==> config.mk <==
export PLATFORM = asap7
export DESIGN_NAME = dec_out_fifo_flat
export DESIGN_NICKNAME = d
export VERILOG_FILES = /design/src/rtl/dec_out_fifo_if.sv /design/src/rtl/dec_out_fifo.sv /design/src/flat_wrapper.sv
export SDC_FILE = /design/constraint.sdc
export NUM_CORES = 1
export LEC_CHECK = 0
export ABC_AREA = 1
export BUFFER_PORTS_ARGS = -buffer_cell BUFx2_ASAP7_75t_R
export CORE_UTILIZATION = 41
export CORNER = WC
export CTS_BUF_LIST = BUFx16f_ASAP7_75t_R
export CTS_CLUSTER_DIAMETER = 5
export DETAILED_ROUTE_END_ITERATION = 6
export GPL_ROUTABILITY_DRIVEN = 0
export HOLD_SLACK_MARGIN = 10.0
export SYNTH_ARGS = -nofsm -noshare
export SYNTH_HDL_FRONTEND = slang
export SYNTH_SLANG_ARGS = --single-unit
==> constraint.sdc <==
# times in ps, capacitances in fF
create_clock -name clk -period 740 [get_ports clk]
set_clock_uncertainty 5 [all_clocks]
set_input_delay 74 -clock clk [delete_from_list [all_inputs] [get_ports clk]]
set_output_delay 74 -clock clk [all_outputs]
set_load 1 [all_outputs]
==> src/rtl/dec_out_fifo_if.sv <==
// Sample stream between fir_decimator, the output FIFO and its downstream consumer.
// slave is the FIFO side; master is the producer/consumer environment side.
interface dec_out_fifo_if #(
    parameter int SAMPLE_SIZE = 16,
    parameter int TAG_W       = 8
);
    logic [SAMPLE_SIZE-1:0] din;
    logic                   din_stb;
    logic [SAMPLE_SIZE-1:0] m_data;
    logic [TAG_W-1:0]       m_tag;
    logic                   m_valid;
    logic                   m_ready;

    modport slave (
        input  din, din_stb, m_ready,
        output m_data, m_tag, m_valid
    );

    modport master (
        output din, din_stb, m_ready,
        input  m_data, m_tag, m_valid
    );
endinterface

==> src/rtl/dec_out_fifo.sv <==
// Output buffer for fir_decimator: tags strobed samples with a sequence number,
// stores them in a circular RAM behind a registered output stage, counts drops.
module dec_out_fifo #(
    parameter int SAMPLE_SIZE = 16,
    parameter int DEPTH       = 8,
    parameter int TAG_W       = 8,
    parameter int OVF_W       = 8
) (
    input  logic                        clk,
    input  logic                        nrst,
    dec_out_fifo_if.slave               bus,
    input  logic                        clr,
    output logic [$clog2(DEPTH+2)-1:0]  level,
    output logic                        ovf,
    output logic [OVF_W-1:0]            ovf_cnt
);
    localparam int PTR_W = $clog2(DEPTH);
    localparam int CNT_W = $clog2(DEPTH + 1);
    localparam int LVL_W = $clog2(DEPTH + 2);
    localparam int ENT_W = TAG_W + SAMPLE_SIZE;
    localparam logic [CNT_W-1:0] DEPTH_C = CNT_W'(DEPTH);

    logic [ENT_W-1:0]       mem_q [DEPTH];

    logic [SAMPLE_SIZE-1:0] m_data_q,  m_data_d;
    logic [TAG_W-1:0]       m_tag_q,   m_tag_d;
    logic                   m_valid_q, m_valid_d;
    logic [PTR_W-1:0]       wr_ptr_q,  wr_ptr_d;
    logic [PTR_W-1:0]       rd_ptr_q,  rd_ptr_d;
    logic [CNT_W-1:0]       count_q,   count_d;
    logic [TAG_W-1:0]       seq_q,     seq_d;
    logic [LVL_W-1:0]       level_q,   level_d;
    logic                   ovf_q,     ovf_d;
    logic [OVF_W-1:0]       ovf_cnt_q, ovf_cnt_d;

    logic                   pop, loadable, head_load, bypass, room, wr_en, drop;
    logic [ENT_W-1:0]       head;

    always_comb begin
        pop       = m_valid_q & bus.m_ready;
        loadable  = ~m_valid_q | pop;
        head_load = loadable && (count_q != '0);
        bypass    = loadable && (count_q == '0) && bus.din_stb;
        // A full RAM still accepts a write when its head moves out this cycle.
        room      = (count_q < DEPTH_C) || head_load;
        wr_en     = bus.din_stb && !bypass && room;
        drop      = bus.din_stb && !bypass && !room;
        head      = mem_q[rd_ptr_q];

        m_data_d  = m_data_q;
        m_tag_d   = m_tag_q;
        m_valid_d = m_valid_q;
        wr_ptr_d  = wr_ptr_q;
        rd_ptr_d  = rd_ptr_q;
        seq_d     = seq_q;
        ovf_d     = ovf_q;
        ovf_cnt_d = ovf_cnt_q;

        if (head_load) begin
            m_valid_d = 1'b1;
            m_tag_d   = head[ENT_W-1 -: TAG_W];
            m_data_d  = head[SAMPLE_SIZE-1:0];
            rd_ptr_d  = rd_ptr_q + PTR_W'(1);
        end else if (bypass) begin
            m_valid_d = 1'b1;
            m_tag_d   = seq_q;
            m_data_d  = bus.din;
        end else begin
            m_valid_d = m_valid_q & ~pop;
        end

        if (wr_en) begin
            wr_ptr_d = wr_ptr_q + PTR_W'(1);
        end
        count_d = count_q + CNT_W'(wr_en) - CNT_W'(head_load);

        if (bus.din_stb) begin
            seq_d = seq_q + TAG_W'(1);
        end
        if (drop) begin
            ovf_d = 1'b1;
            if (ovf_cnt_q != '1) begin
                ovf_cnt_d = ovf_cnt_q + OVF_W'(1);
            end
        end

        if (clr) begin
            m_valid_d = 1'b0;
            wr_ptr_d  = '0;
            rd_ptr_d  = '0;
            count_d   = '0;
            seq_d     = '0;
            ovf_d     = 1'b0;
            ovf_cnt_d = '0;
            wr_en     = 1'b0;
        end

        level_d = LVL_W'(count_d) + LVL_W'(m_valid_d);
    end

    always_ff @(posedge clk or negedge nrst) begin
        if (!nrst) begin
            m_data_q  <= '0;
            m_tag_q   <= '0;
            m_valid_q <= 1'b0;
            wr_ptr_q  <= '0;
            rd_ptr_q  <= '0;
            count_q   <= '0;
            seq_q     <= '0;
            level_q   <= '0;
            ovf_q     <= 1'b0;
            ovf_cnt_q <= '0;
        end else begin
            m_data_q  <= m_data_d;
            m_tag_q   <= m_tag_d;
            m_valid_q <= m_valid_d;
            wr_ptr_q  <= wr_ptr_d;
            rd_ptr_q  <= rd_ptr_d;
            count_q   <= count_d;
            seq_q     <= seq_d;
            level_q   <= level_d;
            ovf_q     <= ovf_d;
            ovf_cnt_q <= ovf_cnt_d;
        end
    end

    // Storage carries no reset; only entries between the pointers are ever read.
    always_ff @(posedge clk) begin
        if (wr_en) begin
            mem_q[wr_ptr_q] <= {seq_q, bus.din};
        end
    end

    assign bus.m_data  = m_data_q;
    assign bus.m_tag   = m_tag_q;
    assign bus.m_valid = m_valid_q;
    assign level       = level_q;
    assign ovf         = ovf_q;
    assign ovf_cnt     = ovf_cnt_q;
endmodule
==> src/flat_wrapper.sv <==
// flat-port wrapper written by rule: the top's interface ports become plain ports
module dec_out_fifo_flat 
#(
    parameter int SAMPLE_SIZE = 16,
    parameter int DEPTH       = 8,
    parameter int TAG_W       = 8,
    parameter int OVF_W       = 8
)
  (clk, nrst, clr, level, ovf, ovf_cnt, bus_din, bus_din_stb, bus_m_ready, bus_m_data, bus_m_tag, bus_m_valid);
  dec_out_fifo_if #(.SAMPLE_SIZE(SAMPLE_SIZE), .TAG_W(TAG_W)) bus_i ();
  input  logic clk;
  input  logic nrst;
  input  logic clr;
  output logic [$clog2(DEPTH+2)-1:0] level;
  output logic ovf;
  output logic [OVF_W-1:0] ovf_cnt;
  input wire logic [$bits(bus_i.din)-1:0] bus_din;
  input wire logic [$bits(bus_i.din_stb)-1:0] bus_din_stb;
  input wire logic [$bits(bus_i.m_ready)-1:0] bus_m_ready;
  output wire logic [$bits(bus_i.m_data)-1:0] bus_m_data;
  output wire logic [$bits(bus_i.m_tag)-1:0] bus_m_tag;
  output wire logic [$bits(bus_i.m_valid)-1:0] bus_m_valid;
  assign bus_i.din = bus_din;
  assign bus_i.din_stb = bus_din_stb;
  assign bus_i.m_ready = bus_m_ready;
  assign bus_m_data = bus_i.m_data;
  assign bus_m_tag = bus_i.m_tag;
  assign bus_m_valid = bus_i.m_valid;
  dec_out_fifo #(.SAMPLE_SIZE(SAMPLE_SIZE), .DEPTH(DEPTH), .TAG_W(TAG_W), .OVF_W(OVF_W)) u_core (.clk(clk), .nrst(nrst), .bus(bus_i), .clr(clr), .level(level), .ovf(ovf), .ovf_cnt(ovf_cnt));
endmodule
==> results of run 1 <==
cell usage after synthesis (all sizes together) (2+ instances only):
library cell	count
NAND2	225
DFFHQN	192
INV	159
AO21	149
OA21	147
OAI21	107
BUF	105
OR3	103
AOI21	82
DFFASRHQN	56
NOR2	40
AND3	13
AND2	12
XOR2	5
AOI211	2
layout make-up:
type	count	area, sq um
fill	2211	232.3
multi-input combinational	889	86.68
sequential	248	77.22
clock buffer	44	14.11
timing repair buffer	100	7.757
inverter	159	7.086
tap	154	4.491
tie	56	2.449
clock inverter	27	2.347
layer usage:
layer | vias up | GRT usage (%)
M3 | 508 | 18.84
M4 | 87 | 2.179
M7 | - | 0
M2 | 6952 | 21.62
M1 | 4702 | -
M5 | 0 | 1.829
M6 | 0 | 0
report_power, final:
group          switching (mW)  total [mW]  internal (mW)
sequential             0.0446       0.504          0.459
combinational           0.310       0.583          0.272
clock                   0.168       0.498          0.330
total                   0.523        1.59           1.06
layout by cell type, fill, tap and decap left out:
cell | netlist | final
INVx5 | 0 | 7
INVx2 | 4 | 12
AO21x2 | 0 | 1
CKINVDCx5p33 | 0 | 1
XNOR2x2 | 1 | 1
DFFASRHQNx1 | 56 | 56
NOR2x2 | 2 | 2
AOI21x1 | 82 | 82
AND3x1 | 13 | 13
INVx1 | 155 | 157
OR3x1 | 103 | 103
NAND2x1 | 221 | 221
OR5x1 | 1 | 1
AND2x4 | 1 | 1
XOR2x2 | 5 | 5
DFFHQNx1 | 192 | 192
BUFx6f | 1 | 2
NAND2x2 | 4 | 4
BUFx3 | 12 | 13
FAx1 | 1 | 1
NAND3x1 | 1 | 1
OAI21x1 | 107 | 107
AND2x2 | 11 | 11
BUFx2 | 82 | 82
BUFx5 | 0 | 3
TIEHIx1 | 1 | 56
AO21x1 | 149 | 148
OA21x2 | 147 | 147
INVx6 | 0 | 4
BUFx16f | 0 | 44
AOI211x1 | 2 | 2
NOR2x1 | 38 | 38
INVx3 | 0 | 5
cells by family after synthesis:
group           synth area share (%)
compound gates                 28.09
buf+inv                        8.712
flops                          43.00
fa+ha+maj                     0.1137
xor+xnor                      0.5359
other cells                  0.02436
simple gates                   19.53
per-stage QoR:
stage          instances  utilization (%)  setup WS, ps  power [mW]
2_1_floorplan       1457                -         176.8       1.017
4_1_cts             1674            46.47         117.0       1.595
3_3_place_gp        1595            42.55         133.9       1.094
5_1_grt             1677            46.53         92.42       1.642
3_5_place_dp        1595            42.55         122.4       1.096
6_report            1677            46.53         112.4       1.585
path summary, 6_finish.rpt:
| path | slack, ps | depth (start not counted) | to |
|---|---|---|---|
| worst max-delay path | 112 | 10 | u_core.mem_q[1][7] |
| worst min-delay path | 13 | 2 | u_core.mem_q[7][10] |
| worst max register to register | 112 | 10 | u_core.mem_q[1][7] |
| worst min register to register | 82 | 1 | u_core.ovf_cnt[1] |
| max in group asynchronous | 539 | 4 | u_core.seq_q[0] |
| min in group asynchronous | 30 | 3 | u_core.bus.m_data[8] |
registers in the layout (all words and copies together) (netlist names), 3 cells and up:
name,count
u_core.bus.m_data,16
u_core.mem_q,192
u_core.seq_q,8
u_core.level,4
u_core.ovf_cnt,8
u_core.bus.m_tag,8
u_core.rd_ptr_q,3
u_core.count_q,4
u_core.wr_ptr_q,3
repair_timing:
item,in CTS,in global routing
endpoints found under the setup margin,0,0
hold buffers,8,3
endpoints found under the hold margin,35,6
==> summary.md, run 1 <==
| Metric | Value |
|---|---|
| Status | `finished clean` |
| Synthesized netlist cell count | `~1400` |
| Diodes inserted | `0` |
| Synth cell types | `28` |
| RSZ-0062 raised after global routing | `no` |
| Post-route cell area | `around 200 sq um` |
| Leakage power total | `approximately 2400 nW` |
| Synth Register Bits | `between 200 and 250` |
| TNS Setup | `0 ps` |
| Crit-path max FO | `29` |
| Power Density | `just under 8000 nW/um^2` |
| Initial drt markers | `~150` |
| Final min period | `around 630 ps` |
| DP Area | `about 180 sq um` |
| Synth Warn # | `1` |
| Chip width | `22.93 microns` |
| Reg-to-Reg Start | `u_core.count_q[1]` |
| Crit. End Element | `register` |
| # setup viols final | `0` |
| Area share of the leading cell type in the synthesized netlist | `a little under a third` |
| Final Cycle Share | `between 80% and 90%` |
| Fin. max-slew vios | `0` |
| Wirelength, routed | `around 4.0 mm` |
| Share of cells above drive strength 1 | `between 20% and 30%` |
| Total GRT Usage | `under 10%` |
| Max-Slew Margin vs Limit | `22.06%` |
| Synth area leaders | `DFFHQNx1, DFFASRHQNx1, NAND2x1` |
| TritonCTS buffer count | `39` |
| DR pass1 iterations | `4` |
| WP data arrival | `698 ps` |
| Tightest Hold Check Type | `in2reg` |
| Starting Density | `about two fifths` |
| Cell taking the most area after synthesis | `DFFHQNx1` |
| Final ANT Viol Nets | `0` |
| Final hold violation count | `0` |
| Core Footprint | `between 400 and 500 sq um` |
| DP Wirelength | `around 2.4 mm` |
| Post-cts sizing count | `0` |
| First-pass GRT wire length | `slightly above 6 mm` |
| Largest net degree at the start of global routing | `55` |
| CP max-delay cell | `DFFASRHQNx1` |
| CTS sink count | `248` |
| Top FF cell, synth | `DFFHQNx1` |
| Largest buffer count on any clock path | `3` |
| DRC errors left | `0` |
| Postcts setup bufs | `0` |
| WP buf/inv | `2` |
| Root Driver | `BUFx16f` |
| Max_cap viols | `0` |
| Setup CP Type | `reg2reg` |
| Nets | `1515` |
| Post-Syn Area | `about 180 sq um` |
| Reg clk slew, reported paths | `between 10 and 15 ps` |
| TritonCTS clock tree | `done` |
| Placement Rows | `77` |
| Die height | `between 20 and 25 microns` |
| Fmax | `1.593 GHz` |
| Req. time, crit path | `811 ps` |
| Clk Latency, worst-skew pair | `about 100 ps` |
| Vias/cell | `about 7.3` |
| H-tree levels | `2` |
| Routed wl M4 | `314 microns` |
| DRT M2 WL | `roughly 1.6 mm` |
| Startpoint types | `register` |
| Hold_ws | `about 13 ps` |
| Async SR Flop Fraction | `22.58%` |
| Max incr delay on CP | `127 ps` |
| Routed wire length per instance | `2.364 microns` |
| DR WL M3 | `about 2.0 mm` |
| Vias | `about 12000` |
| Min-delay src | `bus_din[10]` |
| Worst-Margin Slew | `roughly 250 ps` |
| Top Ports | `59` |
| Vias in the first global route | `about 11000` |
| Worst vdd ir | `roughly 2800 uV` |
| Post-synthesis sequential area ratio | `between 40% and 50%` |
| Die area | `525.6 sq um` |
| Synthesized area per cell | `around 0.13 sq um` |
| CP top delay family | `simple AND/OR/NAND/NOR gates` |
| Worst path cell trace | `NAND2x2 -> NOR2x2 -> OAI21x1 -> AND2x4 -> NAND2x2 -> NOR2x2 -> INVx2 -> BUFx3 -> OR3x1 -> NAND2x1` |
| Worst setup startpoint | `u_core.count_q[1]` |
| GRT overflow | `0` |
| Layout area overhead | `12.57%` |
| Highest metal used | `M5` |
| Port bufs | `58` |
Note: power is estimated with default switching activity, not from simulation.
==> run 2: changes to the inputs <==
- clock period: 740 -> 580 ps (I/O delays scaled with it)
==> run 2 against run 1 <==
Against the previous run: clock-buffer cell count is 9 higher; routed wire length is 1.2% lower; highest routed layer unchanged; non-clock buffer count is 20 higher; cell area is 2.2% higher; largest power group unchanged; sequential power is 27% higher.
==> summary.md, run 2 (synthesis results as in run 1) <==
| Metric | Value |
|---|---|
| DRT M2 WL | `about 1.6 mm` |
| DP Wirelength | `2.369 mm` |
| GRT overflow | `0` |
| Final ANT Viol Nets | `0` |
| Startpoint types | `register` |
| Postcts setup bufs | `0` |
| DR WL M3 | `1.979 mm` |
| Largest net degree at the start of global routing | `57` |
| Vias/cell | `slightly above 7` |
| Worst setup startpoint | `u_core.count_q[2]` |
| Nets | `around 1500` |
| Power Density | `between 10000 and 15000 nW/um^2` |
| Worst-Margin Slew | `244.3 ps` |
| Wirelength, routed | `3.917 mm` |
| Largest buffer count on any clock path | `3` |
| Final Cycle Share | `96.21%` |
| Number of flip-flops in the largest register | `roughly 190` |
| DR pass1 iterations | `3` |
| DRC errors left | `0` |
| Total GRT Usage | `under 10%` |
| Status | `finished clean` |
| CTS sink count | `between 200 and 250` |
| Crit. End Element | `register` |
| CP top delay family | `simple AND/OR/NAND/NOR gates` |
| H-tree levels | `2` |
| Diodes inserted | `0` |
| Fmax | `1.792 GHz` |
| WP buf/inv | `0` |
| Highest metal used | `M5` |
| First-pass GRT wire length | `roughly 6.1 mm` |
| Initial drt markers | `roughly 160` |
| Top Ports | `59` |
| Crit-path max FO | `4` |
| Hold_ws | `18.19 ps` |
| Fin. max-slew vios | `0` |
| TNS Setup | `0 ps` |
| Worst path cell trace | `NAND2x2 -> NOR2x2 -> OAI21x1 -> AND2x4 -> NAND2x1 -> FAx1 -> XNOR2x2 -> AND2x2 -> OR3x1 -> NOR2x1 -> XOR2x2` |
| Die area | `525.6 sq um` |
| Setup CP Type | `reg2reg` |
| Vias in the first global route | `about 11000` |
| Reg-to-Reg Start | `u_core.count_q[2]` |
| Max incr delay on CP | `104 ps` |
| Share of cells above drive strength 1 | `24.06%` |
| Reg with most FFs | `u_core.mem_q` |
| Layout area overhead | `15.09%` |
| Routed wire length per instance | `approximately 2.3 microns` |
| Fillers | `~2200` |
| Chip width | `roughly 23 microns` |
| Reg clk slew, reported paths | `approximately 13 ps` |
| Max-Slew Margin vs Limit | `23.65%` |
| Post-cts sizing count | `0` |
| Vias | `12250` |
| Core Footprint | `around 430 sq um` |
| Req. time, crit path | `about 640 ps` |
| TritonCTS clock tree | `done` |
| Die height | `roughly 23 microns` |
| Most frequent cells in the layout | `NAND2x1, DFFHQNx1, INVx1, AO21x1, OA21x2` |
| CP max-delay cell | `DFFASRHQNx1` |
| Worst vdd ir | `roughly 4200 uV` |
| Min-delay src | `clr` |
| Most common cell after layout, fill and taps aside | `NAND2x1` |
| Placement Rows | `77` |
| Max_cap viols | `0` |
| WP data arrival | `approximately 620 ps` |
| Root Driver | `BUFx16f` |
| Tightest Hold Check Type | `in2reg` |
| Clk Latency, worst-skew pair | `~110 ps` |
| Leakage power total | `about 2500 nW` |
| Routed wl M4 | `approximately 240 microns` |
| Port bufs | `between 50 and 60` |
| Final min period | `between 500 and 600 ps` |
| Starting Density | `between 40% and 50%` |
| # setup viols final | `0` |
| RSZ-0062 raised after global routing | `no` |
| TritonCTS buffer count | `42` |
| Final hold violation count | `0` |
## run 2: worst reg2reg max path, stage delays in order, from the launching register on
cell	delay (ps)
DFFASRHQNx1	104
NAND2x2	37
NOR2x2	31
OAI21x1	29
AND2x4	40
NAND2x1	25
FAx1	41
XNOR2x2	69
AND2x2	31
OR3x1	55
NOR2x1	23
XOR2x2	35
## run 2: metal layers
layer | track usage [%] | vias to the layer above
M7 | 0 | -
M6 | 0 | 0
M5 | 1.965 | 0
M4 | 1.755 | 85
M3 | 19.01 | 473
M2 | 20.98 | 6939
M1 | - | 4752
## run 2: timing repair
action	CTS	global route
hold buffers	19	0
endpoints found under the setup margin	0	1
endpoints found under the hold margin	67	0
## run 2: final timing paths
check                                         to  slack [ps]  cells past startpoint
hold / removal                 u_core.ovf_cnt[5]          18                      3
setup / recovery                 u_core.level[3]          22                     11
hold reg to reg                u_core.ovf_cnt[1]          81                      1
max in group asynchronous     u_core.rd_ptr_q[0]         476                      3
min in group asynchronous  u_core.bus.m_data[10]          20                      3
setup reg to reg                 u_core.level[3]          22                     11
## run 2: area by class of cell
class / instances / area, sq um / area share, %
Clock buffer: 53 / 17.00 / 8.226
Clock inverter: 25 / 2.070 / 1.002
Inverter: 159 / 7.086 / 3.429
Multi-Input combinational cell: 889 / 86.68 / 41.94
Sequential cell: 248 / 77.22 / 37.36
Tap cell: 154 / 4.491 / 2.173
Tie cell: 56 / 2.449 / 1.185
Timing Repair Buffer: 120 / 9.667 / 4.678
## run 2: where the power goes
group	leakage [nW]	total [mW]	switching [mW]	internal, mW
sequential	717	0.641	0.0546	0.586
clock	402	0.722	0.222	0.500
combinational	1400	0.749	0.399	0.349
## run 2: per-stage QoR
step	cells	area, sq um	setup slack, ps	total power [mW]	utilization, %
2_1_floorplan	1457	182.0	16.80	1.296	-
3_3_place_gp	1607	186.2	29.58	1.394	42.86
3_5_place_dp	1607	186.2	23.12	1.400	42.86
4_1_cts	1704	206.7	16.24	2.126	47.57
5_1_grt	1704	206.7	1.151	2.186	47.57
6_report	1704	206.7	21.96	2.113	47.57
